===== config.mk =====
export PLATFORM = ihp-sg13g2
export DESIGN_NAME = pfft_serializer
export DESIGN_NICKNAME = d
export VERILOG_FILES = /design/src/rtl/pfft_pkg.sv /design/src/rtl/pfft_beat_fifo.sv /design/src/rtl/pfft_serializer.sv
export SDC_FILE = /design/constraint.sdc
export NUM_CORES = 1
export LEC_CHECK = 0
export ABC_CLOCK_PERIOD_IN_PS = 2100
export BUFFER_PORTS_ARGS = -buffer_cell sg13g2_buf_2
export CAP_MARGIN = 20
export CORE_MARGIN = 30
export CORE_UTILIZATION = 50
export CTS_CLUSTER_DIAMETER = 30
export DETAILED_ROUTE_END_ITERATION = 10
export PLACE_DENSITY = 0.77
export SLEW_MARGIN = 10
export SYNTH_ARGS = -nofsm -noshare
export SYNTH_HDL_FRONTEND = slang
export SYNTH_HIERARCHICAL = 1
export SYNTH_SLANG_ARGS = --single-unit
export TNS_END_PERCENT = 10

===== constraint.sdc =====
create_clock -name aclk -period 2.1 [get_ports aclk]
set_clock_uncertainty 0.15 [all_clocks]
set_input_delay 0.315 -clock aclk [delete_from_list [all_inputs] [get_ports aclk]]
set_output_delay 0.315 -clock aclk [all_outputs]
set_load 0.02 [all_outputs]

===== src/rtl/pfft_pkg.sv =====
// Shared types and helpers for the pfft datapath and its serializer.
package pfft_pkg;

  localparam int PFFT_CW = 32;

  // One complex sample as produced by pfft: {imag, real}.
  typedef struct packed {
    logic [PFFT_CW/2-1:0] im;
    logic [PFFT_CW/2-1:0] re;
  } pfft_cplx_t;

  typedef enum logic {
    RD_IDLE,
    RD_STREAM
  } rd_state_e;

  function automatic int lane_count(input int order);
    return 1 << order;
  endfunction

  function automatic int bitrev(input int k, input int order);
    int r;
    r = 0;
    for (int i = 0; i < order; i++) begin
      if (((k >> i) & 1) != 0) r = r | (1 << (order - 1 - i));
    end
    return r;
  endfunction

endpackage


===== src/rtl/pfft_beat_fifo.sv =====
// Whole-beat FIFO with combinational head read from flop storage.
module pfft_beat_fifo #(
  parameter int DEPTH = 4,
  parameter int WIDTH = 128
) (
  input  logic                    aclk,
  input  logic                    areset,
  input  logic                    push,
  input  logic [WIDTH-1:0]        wr_data,
  input  logic                    pop,
  output logic [WIDTH-1:0]        rd_data,
  output logic                    full,
  output logic                    empty,
  output logic [$clog2(DEPTH):0]  level
);

  localparam int AW = $clog2(DEPTH);
  localparam int LW = AW + 1;

  logic [WIDTH-1:0] mem [DEPTH];
  logic [AW-1:0]    wr_ptr_reg;
  logic [AW-1:0]    rd_ptr_reg;
  logic [LW-1:0]    level_reg;

  // Storage is not reset; validity is tracked by level_reg alone.
  always_ff @(posedge aclk) begin
    if (push) mem[wr_ptr_reg] <= wr_data;
  end

  always_ff @(posedge aclk) begin
    if (areset) begin
      wr_ptr_reg <= '0;
      rd_ptr_reg <= '0;
      level_reg  <= '0;
    end else begin
      if (push) wr_ptr_reg <= wr_ptr_reg + 1'b1;
      if (pop)  rd_ptr_reg <= rd_ptr_reg + 1'b1;
      case ({push, pop})
        2'b10:   level_reg <= level_reg + 1'b1;
        2'b01:   level_reg <= level_reg - 1'b1;
        default: level_reg <= level_reg;
      endcase
    end
  end

  assign rd_data = mem[rd_ptr_reg];
  assign full    = (level_reg == LW'(DEPTH));
  assign empty   = (level_reg == '0);
  assign level   = level_reg;

endmodule


===== src/rtl/pfft_serializer.sv =====
// Buffers parallel pfft beats and streams them out one complex sample per cycle.
module pfft_serializer
  import pfft_pkg::*;
#(
  parameter int FFT_ORDER      = 2,
  parameter int COMPLEX_DWIDTH = 32,
  parameter int FIFO_DEPTH     = 4,
  parameter int BIT_REVERSE    = 0
) (
  input  logic                                          aclk,
  input  logic                                          areset,
  input  logic                                          s_axis_tvalid,
  input  logic [(1<<FFT_ORDER)*COMPLEX_DWIDTH-1:0]      s_axis_tdata,
  output logic                                          m_axis_tvalid,
  input  logic                                          m_axis_tready,
  output logic [COMPLEX_DWIDTH-1:0]                     m_axis_tdata,
  output logic                                          m_axis_tlast,
  output logic [FFT_ORDER-1:0]                          m_axis_tuser,
  output logic                                          overflow,
  output logic [$clog2(FIFO_DEPTH):0]                   fifo_level
);

  localparam int N  = lane_count(FFT_ORDER);
  localparam int CW = COMPLEX_DWIDTH;
  localparam int LW = $clog2(FIFO_DEPTH) + 1;
  localparam logic [FFT_ORDER-1:0] K_LAST = {FFT_ORDER{1'b1}};

  logic [N*CW-1:0]      fifo_rd_data;
  logic                 fifo_full, fifo_empty;
  logic [LW-1:0]        fifo_level_w;
  logic                 push, pop, load, avail;
  logic [CW-1:0]        lane_perm [N];

  rd_state_e            state_reg, state_next;
  logic [FFT_ORDER-1:0] k_reg, k_next;
  logic                 tvalid_reg, tvalid_next;
  logic [CW-1:0]        tdata_reg, tdata_next;
  logic [FFT_ORDER-1:0] tuser_reg, tuser_next;
  logic                 tlast_reg, tlast_next;
  logic                 overflow_reg, overflow_next;

  pfft_beat_fifo #(
    .DEPTH (FIFO_DEPTH),
    .WIDTH (N*CW)
  ) u_fifo (
    .aclk    (aclk),
    .areset  (areset),
    .push    (push),
    .wr_data (s_axis_tdata),
    .pop     (pop),
    .rd_data (fifo_rd_data),
    .full    (fifo_full),
    .empty   (fifo_empty),
    .level   (fifo_level_w)
  );

  // Lane order is fixed at elaboration, so the permutation is pure wiring.
  for (genvar gi = 0; gi < N; gi++) begin : g_lane
    localparam int SRC = (BIT_REVERSE != 0) ? bitrev(gi, FFT_ORDER) : gi;
    assign lane_perm[gi] = fifo_rd_data[SRC*CW +: CW];
  end

  assign load  = !tvalid_reg || m_axis_tready;
  assign avail = !fifo_empty;
  assign pop   = load && avail && (k_reg == K_LAST);
  // A full FIFO still accepts a beat if the head retires on the same edge.
  assign push  = s_axis_tvalid && (!fifo_full || pop);

  always_comb begin
    state_next    = state_reg;
    k_next        = k_reg;
    tvalid_next   = tvalid_reg;
    tdata_next    = tdata_reg;
    tuser_next    = tuser_reg;
    tlast_next    = tlast_reg;
    overflow_next = overflow_reg | (s_axis_tvalid && !push);

    if (load) begin
      if (avail) begin
        tvalid_next = 1'b1;
        tdata_next  = lane_perm[k_reg];
        tuser_next  = k_reg;
        tlast_next  = (k_reg == K_LAST);
        k_next      = k_reg + 1'b1;
      end else begin
        tvalid_next = 1'b0;
      end
    end

    case (state_reg)
      RD_IDLE:   if (avail) state_next = RD_STREAM;
      RD_STREAM: if (!avail || (pop && !push && fifo_level_w == LW'(1))) state_next = RD_IDLE;
      default:   state_next = RD_IDLE;
    endcase
  end

  always_ff @(posedge aclk) begin
    if (areset) begin
      state_reg    <= RD_IDLE;
      k_reg        <= '0;
      tvalid_reg   <= 1'b0;
      tdata_reg    <= '0;
      tuser_reg    <= '0;
      tlast_reg    <= 1'b0;
      overflow_reg <= 1'b0;
    end else begin
      state_reg    <= state_next;
      k_reg        <= k_next;
      tvalid_reg   <= tvalid_next;
      tdata_reg    <= tdata_next;
      tuser_reg    <= tuser_next;
      tlast_reg    <= tlast_next;
      overflow_reg <= overflow_next;
    end
  end

  assign m_axis_tvalid = tvalid_reg;
  assign m_axis_tdata  = tdata_reg;
  assign m_axis_tuser  = tuser_reg;
  assign m_axis_tlast  = tlast_reg;
  assign overflow      = overflow_reg;
  assign fifo_level    = fifo_level_w;

endmodule


==> metrics.yaml, run 1 <==
critical_path_class: "reg -> reg"
status: "finished, violations left"
synth_comb_area_leader: "multiplexers"
area_growth_pct: 36.2
dp_cells: 2267
synth_cell_types: 31
switching_power_w: 0.00802
dpl.hpwl_mm: 64.3
fp.dieH_um: 368
place_ws_ns: 0.0691
path_clk_slew_ns: 0.02
start_kind: "flip-flop"
well_tap_count: 0
yosys.area_share.simple: 0.0126
setup_tns_ns: 0
max_stage_delay_ns: 0.26
nets: 2729
cts_htree_levels: 5
worstPathCellList: "nor3_1, inv_4, nand4_1, a21oi_1, inv_2, nor3_2, buf_8, buf_8, buf_2, mux2_1"
finalCritPeriodShare: 0.899
cts_setup_buffers: 0
critical_path_required_ns: 2.22
combPwrFrac: 0.094
fillers: 3653
io_buffers: 171
cp.arrival_ns: 2.01
period_needed_ns: 1.89
grt_max_degree: 17
p_leak_nw: 2550
ios: 172
syn_area_sq_um: 47300
cts_buffer_depth: 4
ys_seq_area_frac: 0.580
antenna_cells_inserted: 0
final_cell_mix: "dfrbpq_1 (560), tiehi (560), mux2_1 (515)"
cts_root_buffer: "buf_16"
path_max_fanout: 8
slew_headroom: 0.810
design.core.area_sq_um: 94100
synth_xor_area_frac: 0.00246
vdd_drop_max_mv: 8.54
pwr-share-clk: 0.458
synth_seq_cells: 560
violations: "max-fanout violations"
cts_resized: 0
placed_area_sq_um: 51600
synth-warning-count: 4
drc: 0
totalWireLength_mm: 91.7
clk_latency_ns: 0.40
cap_viol_max_count: 0
largest_reg_flops: 512
synth_compound_area_frac: 0.0101
clock.fmax_mhz: 529
fin_cells: 2712
start_util: 0.503
grt_pass1_wl_mm: 137
drive_gt1_frac: 0.201
avgViaCountPerCell: 5.66
cts_hold_buf: 130
cts_buffers: 198
slew_viol_final: 0
dieArea_sq_um: 135000
power_density_nw_per_um2: 706
setup_violations: 0
avgSynthCellArea_sq_um: 32.2
fin_ws_ns: 0.211
synthMuxAreaShare: 0.327
min_path_type: "in -> reg"
crit_slowest_cell: "a21oi_1"
reg2reg_slack_ns: 0.21
fp-row-count: 81
die_w_um: 368
cts.sinks: 560
cts_tree: "done"
crit_family: "buffers and inverters"
grt_usage: 0.0876
endpoint_kind: "flip-flop"
seqPwrFrac: 0.448
drt_iter0_drc: 595
path_buf_inv: 5
drv_fanout: 1
drtAntennaViolNets: 0
grt.overflow.total: 0
antenna_found_initial: 0
p_sw_frac: 0.176
dr.pass1.iters: 4
design_area_sq_um: 64400
synthCells: 1468
path_common_cell: "buf_8"
wire_per_inst_um: 33.8
p_int_w: 0.0374
vias: 15363
worstMarginPinSlew_ns: 0.477
rsz0062_at_grt: "false"
fin_util: 0.685
place_congestion: 0.524
hold_viol_final: 0
grt_pass1_vias: 17366
[path summary, 6_finish.rpt]
| kind | startpoint | end | depth (start not counted) |
|---|---|---|---|
| setup / recovery | u_fifo/level[0] | u_fifo/mem[0][95] | 10 |
| setup reg to reg | u_fifo/level[0] | u_fifo/mem[0][95] | 10 |
| hold / removal | m_axis_tready | m_axis_tvalid | 3 |
| hold reg to reg | u_fifo/mem[2][91] | u_fifo/mem[2][91] | 1 |
[layout make-up]
type                       count  area [sq um]  area share
clock buffer                 234         10100       0.157
clock inverter                81           564     0.00876
inverter                       5          34.5    0.000535
multi-input combinational    789         16700       0.259
sequential                   560         27400       0.426
tie                          560          4060      0.0631
timing repair buffer         483          5520      0.0858
[layer usage]
layer / wire, um / track usage / up-vias
Metal1: - / - / 7982
Metal3: 39300 / 0.138 / 132
Metal4: 1220 / 0.000769 / 0
Metal2: 51200 / 0.220 / 7249
Metal5: 0 / 0 / -
[through the flow]
step	hold slack, ns	power, W
2_1_floorplan	0.148	0.0233
3_3_place_gp	0.143	0.0241
3_5_place_dp	0.158	0.0244
4_1_cts	0.0529	0.0455
5_1_grt	0.0741	0.0467
6_report	0.0885	0.0455
[Yosys cell counts, drive strengths merged]
library cell	count	share of area
dfrbpq	560	0.58
mux2	516	0.20
mux4	160	0.13
buf	112	0.067
and2	34	0.0065
a21o	32	0.0086
nor2	14	0.0023
a21oi	6	0.0013
inv	5	0.00073
nand2	5	0.00092
nor2b	5	0.00096
xor2	5	0.0015
nand3	3	0.00058
xnor2	3	0.00092
nor3	2	0.00054
tiehi	2	0.00031
a22oi	1	0.00023
nand2b	1	0.00031
nand3b	1	0.00027
nand4	1	0.00023
[worst register-to-register path: stages (launching register included)]
cell	delay [ns]
dfrbpq_1	0.24
nor3_1	0.11
inv_4	0.05
nand4_1	0.15
a21oi_1	0.26
inv_2	0.07
nor3_2	0.14
buf_8	0.14
buf_8	0.10
buf_2	0.16
mux2_1	0.22
[power by group through the flow]
stage	Combinational, W	Sequential (W)	Clock [W]
floorplan	0.00335	0.0199	0
CTS	0.00425	0.0204	0.0209
detailed placement	0.00399	0.0204	0
finish	0.00426	0.0204	0.0208
global placement	0.00388	0.0203	0
global route	0.00459	0.0206	0.0215
[kinds of logic (layout without fill, tap and decap cells)]
family / Yosys count / in the layout
buffers and inverters: 117 / 803
AOI/OAI and AO/OA: 39 / 39
muxes: 676 / 676
DFF: 560 / 560
other: 2 / 560
xor gates and xnor gates: 8 / 8
and+or+nand+nor: 66 / 66
Power figures use the tool's default switching activity.
==> run 2, diff against run 1 <==
CORE_ASPECT_RATIO = 0.7   (was not set)
==> run 2 against run 1 <==
The run still ends with max-fanout violations unresolved. Power is 6.0% lower. Flip-flop and latch count stayed put. Maximum frequency is 0.96% lower. Cell count is 2.2% lower. Combinational power hardly changed. Global-route usage is 0.34 points lower. Largest cell class unchanged.
==> metrics.yaml, run 2 (same netlist as run 1, synthesis figures left out) <==
dieArea_sq_um: 136000  # was 135,000 sq um
min_path_type: "in -> reg"  # unchanged
dr.pass1.iters: 6  # was 4
antenna_cells_inserted: 0  # unchanged
vias: 14980  # was 15,363
dpl.hpwl_mm: 64.2  # was 64.3 mm
setup_violations: 0  # unchanged
drc: 0  # unchanged
fin_ws_ns: 0.193  # was 0.211 ns
path_clk_slew_ns: 0.02  # about the same
area_growth_pct: 32.8  # was 36.2%
cts_root_buffer: "buf_16"  # unchanged
totalWireLength_mm: 89.0  # was 91.7 mm
status: "finished, violations left"  # unchanged
power_density_nw_per_um2: 681  # was 706 nW/um^2
drv_fanout: 1  # unchanged
p_total_w: 0.0428  # was 0.0455 W
critical_path_class: "reg -> reg"  # unchanged
path_max_fanout: 8  # unchanged
wire_per_inst_um: 33.6  # was 33.8 um
grt_usage: 0.0842  # was 0.0876
placed_area_sq_um: 51500  # was 51,600 sq um
design.core.area_sq_um: 94400  # was 94,100 sq um
period_needed_ns: 1.91  # was 1.89 ns
hold_viol_final: 0  # unchanged
grt.overflow.total: 0  # unchanged
cts_buffers: 177  # was 198
holdWs_ns: 0.0540  # was 0.0885 ns
worstMarginPinSlew_ns: 0.511  # was 0.477 ns
finalCritPeriodShare: 0.908  # was 0.899
violations: "max-fanout violations"  # unchanged
cts.sinks: 560  # unchanged
design_area_sq_um: 62800  # was 64,400 sq um
slew_headroom: 0.796  # was 0.810
critical_path_required_ns: 2.21  # was 2.22 ns
avgViaCountPerCell: 5.65  # was 5.66
clock.fmax_mhz: 524  # was 529 MHz
endpoint_kind: "flip-flop"  # unchanged
fp-row-count: 68  # was 81
well_tap_count: 0  # unchanged
setup_tns_ns: 0  # unchanged
clk_latency_ns: 0.38  # was 0.40 ns
cts_htree_levels: 5  # unchanged
cts_buffer_depth: 4  # unchanged
cp.arrival_ns: 2.01  # about the same
nets: 2703  # was 2,729
drive_gt1_frac: 0.189  # was 0.201
largest_reg_flops: 512  # unchanged
io_buffers: 171  # unchanged
drtAntennaViolNets: 0  # unchanged
place_congestion: 0.489  # was 0.524
p_leak_nw: 2630  # was 2550 nW
grt_max_degree: 17  # unchanged
cts_tree: "done"  # unchanged
final_cell_mix: "dfrbpq_1 (560), tiehi (560), mux2_1 (515)"  # unchanged
die_w_um: 428  # was 368 um
ios: 172  # unchanged
antenna_found_initial: 0  # unchanged
start_util: 0.501  # was 0.503
slew_viol_final: 0  # unchanged
place_ws_ns: 0.0210  # was 0.0691 ns
rsz0062_at_grt: "false"  # unchanged
grt_pass1_wl_mm: 134  # was 137 mm
cap_viol_max_count: 0  # unchanged
grt_pass1_vias: 17161  # was 17,366
vdd_drop_max_mv: 11.2  # was 8.54 mV
fp.dieH_um: 317  # was 368 um
start_kind: "flip-flop"  # unchanged
drt_iter0_drc: 704  # was 595
## run 2: changes by cell type in the layout (fill, tap and decap cells not counted)
cell,previous run,this run
inv_1,34,27
a21oi_2,1,2
buf_2,211,218
inv_2,42,24
inv_4,10,15
buf_1,103,93
buf_8,41,32
buf_16,212,184
a21oi_1,5,4
## run 2: cell type report
cell class                 count  area [sq um]
clock buffer                 199          8700
sequential                   560         27400
fill                        3764         31600
timing repair buffer         478          5470
clock inverter                61           450
tie                          560          4060
inverter                       5          34.5
multi-input combinational    789         16700
## run 2: critical path: stages, from the launching register on
cell and delay [ns]:
dfrbpq_1 0.24, nor3_1 0.11, inv_4 0.05, nand4_1 0.17, a21oi_2 0.22, inv_2 0.06, nor3_2 0.14, buf_4 0.16
buf_1 0.24, mux2_1 0.23
## run 2: metal layers
metal | wire, um | part of all wire | global-route usage | vias up
Metal5 | 0 | 0 | 0 | -
Metal4 | 427 | 0.0048 | 0.0000612 | 0
Metal3 | 37700 | 0.42 | 0.132 | 77
Metal2 | 50900 | 0.57 | 0.212 | 7036
Metal1 | - | - | - | 7867
## run 2: timing repair
item                                    in CTS  in global routing
setup buffers                                0                  0
hold buffers                               130                  0
endpoints found under the setup margin       0                152
hold endpoints to repair                   511                  0
gates resized for setup                      0                  1
## run 2: worst paths after layout
path / from / end / slack [ns] / depth (start not counted)
setup / recovery: u_fifo/level[0] / u_fifo/mem[0][12] / 0.19 / 9
hold / removal: m_axis_tready / m_axis_tvalid / 0.05 / 3
setup reg to reg: u_fifo/level[0] / u_fifo/mem[0][12] / 0.19 / 9
hold reg to reg: m_axis_tuser[0] / m_axis_tuser[0] / 0.15 / 2
## run 2: stage by stage
step,instances,util
5_1_grt,2652,0.665
3_3_place_gp,2262,0.546
3_5_place_dp,2262,0.546
6_report,2652,0.665
2_1_floorplan,2026,-
4_1_cts,2652,0.665
## run 2: report_power, final
group | internal, W | switching (W)
clock | 0.0134 | 0.00476
sequential | 0.0191 | 0.00129
combinational | 0.00279 | 0.00146
total | 0.0352 | 0.00750
==> run 3, diff against run 2 <==
CORE_UTILIZATION = 25   (was 50)
PLACE_DENSITY = 0.47   (was 0.77)
==> run 3 against run 2 <==
The run still ends with max-fanout violations unresolved. Count of clock-buffer cells in the layout is 42 higher. Sequential share of layout area fell by 1.5 points. Combinational power about the same. First-iteration DRC count down 35%. Sequential power barely moved. Critical path type unchanged.
==> metrics.yaml, run 3 (same netlist as run 1, synthesis figures left out) <==
grt_pass1_vias: 17407  # was 17,161
fp-row-count: 96  # was 68
wire_per_inst_um: 35.9  # was 33.6 um
place_congestion: 0.503  # was 0.489
worstPathCellList: "nor3_1, inv_4, nand4_1, a21oi_1, buf_1, nand3b_1, buf_8, buf_1, mux2_1"  # was nor3_1, inv_4, nand4_1, a21oi_2, inv_2, nor3_2, buf_4, buf_1, mux2_1
fillers: 11410  # was 3,764
grt_max_degree: 17  # unchanged
p_total_w: 0.0461  # was 0.0428 W
min_path_type: "in -> reg"  # unchanged
cap_viol_max_count: 0  # unchanged
finalCritPeriodShare: 0.903  # was 0.908
cts_buffers: 216  # was 177
area_growth_pct: 37.7  # was 32.8%
path_max_fanout: 8  # unchanged
clock.fmax_mhz: 527  # was 524 MHz
cts.sinks: 560  # unchanged
path_clk_slew_ns: 0.02  # about the same
vias: 14762  # was 14,980
crit_slowest_cell: "dfrbpq_1"  # unchanged
status: "finished, violations left"  # unchanged
grt_pass1_wl_mm: 143  # was 134 mm
antenna_found_initial: 1  # was 0
ios: 172  # unchanged
endpoint_kind: "flip-flop"  # unchanged
vdd_drop_max_mv: 10.3  # was 11.2 mV
power_density_nw_per_um2: 708  # was 681 nW/um^2
io_buffers: 171  # unchanged
final_common_cell: "tiehi"
start_kind: "flip-flop"  # unchanged
reg2regPathDepth: 9  # unchanged
cts_htree_levels: 5  # unchanged
worstMarginPinSlew_ns: 0.391  # was 0.511 ns
cts_setup_buffers: 0  # unchanged
design.core.area_sq_um: 188000  # was 94,400 sq um
critical_path_required_ns: 2.24  # was 2.21 ns
slew_headroom: 0.844  # was 0.796
largest_reg_flops: 512  # unchanged
dr.pass1.iters: 4  # was 6
drive_gt1_frac: 0.207  # was 0.189
well_tap_count: 0  # unchanged
period_needed_ns: 1.90  # was 1.91 ns
drt_iter0_drc: 458  # was 704
antenna_cells_inserted: 0  # unchanged
totalWireLength_mm: 98.1  # was 89.0 mm
grt_usage: 0.0520  # was 0.0842
cp.arrival_ns: 2.03  # was 2.01 ns
die_w_um: 580  # was 428 um
nets: 2752  # was 2,703
hold_viol_final: 0  # unchanged
cts_root_buffer: "buf_16"  # unchanged
avgViaCountPerCell: 5.41  # was 5.65
grt.overflow.total: 0  # unchanged
dpl.hpwl_mm: 73.3  # was 64.2 mm
final_cell_mix: "tiehi (560), dfrbpq_1 (559), mux2_1 (515)"  # was dfrbpq_1 (560), tiehi (560), mux2_1 (515)
slew_viol_final: 0  # unchanged
critical_path_class: "reg -> reg"  # unchanged
hold_depth: 4  # was 3
path_common_cell: "buf_1"
holdWs_ns: 0.145  # was 0.0540 ns
cts_tree: "done"  # unchanged
drc: 0  # unchanged
p_leak_nw: 8340  # was 2630 nW
start_util: 0.251  # was 0.501
fp.dieH_um: 424  # was 317 um
max_stage_delay_ns: 0.24  # about the same
violations: "max-fanout violations"  # unchanged
drv_fanout: 1  # unchanged
cts_buffer_depth: 4  # unchanged
setup_violations: 0  # unchanged
rsz0062_at_grt: "false"  # unchanged
setup_tns_ns: 0  # unchanged
drtAntennaViolNets: 0  # unchanged
clk_latency_ns: 0.41  # was 0.38 ns
dieArea_sq_um: 246000  # was 136,000 sq um
-- run 3: changes by cell type in the layout (fill, tap and decap cells not counted), sizes merged --
cell  change
buf      +52
inv      +27
-- run 3: worst max-delay path, delay by kind of cell, from the launching register on --
family                 cells  cell delay, ns
muxes                      1            0.20
AOI/OAI and AO/OA          1            0.12
DFF                        1            0.24
and+or+nand+nor            3            0.49
buffers and inverters      4            0.58
-- run 3: worst paths after layout --
| path | from | endpoint | slack (ns) |
|---|---|---|---|
| worst min-delay path | m_axis_tready | m_axis_tvalid | 0.14 |
| worst min register to register | overflow | overflow | 0.15 |
| worst max-delay path | u_fifo/level[0] | u_fifo/mem[2][94] | 0.20 |
| worst max register to register | u_fifo/level[0] | u_fifo/mem[2][94] | 0.20 |
-- run 3: per-stage QoR --
step	setup WS (ns)	cells	utilization	cell area (sq um)
2_1_floorplan	0.375	2026	-	51300
5_1_grt	0.0508	2731	0.345	65100
6_report	0.203	2731	0.345	65100
3_5_place_dp	0.0676	2272	0.275	51900
4_1_cts	0.0858	2731	0.345	65100
3_3_place_gp	0.0354	2272	0.275	51900
-- run 3: area by class of cell --
class | count | area (sq um) | area share
Inverter | 5 | 34.5 | 0.000530
Tie cell | 560 | 4060 | 0.0624
Sequential cell | 560 | 27400 | 0.421
Multi-Input combinational cell | 789 | 16700 | 0.256
Clock buffer | 241 | 10500 | 0.162
Timing Repair Buffer | 488 | 5810 | 0.0892
Clock inverter | 88 | 561 | 0.00861
-- run 3: where the power goes --
part / internal, W / switching (W)
clock: 0.0162 / 0.00538
sequential: 0.0191 / 0.00120
combinational: 0.00282 / 0.00144
-- run 3: repair_timing --
item,CTS,global route
endpoints found under the hold margin,517,0
hold buffers,130,0
resized for setup,0,1
setup endpoints to repair,0,36
-- run 3: routing by layer --
metal,vias to the layer above,routed length [um],global-route usage
Metal4,2,167,0
Metal5,-,14,0
Metal3,25,48400,0.0944
Metal1,8021,-,-
Metal2,6714,49500,0.115
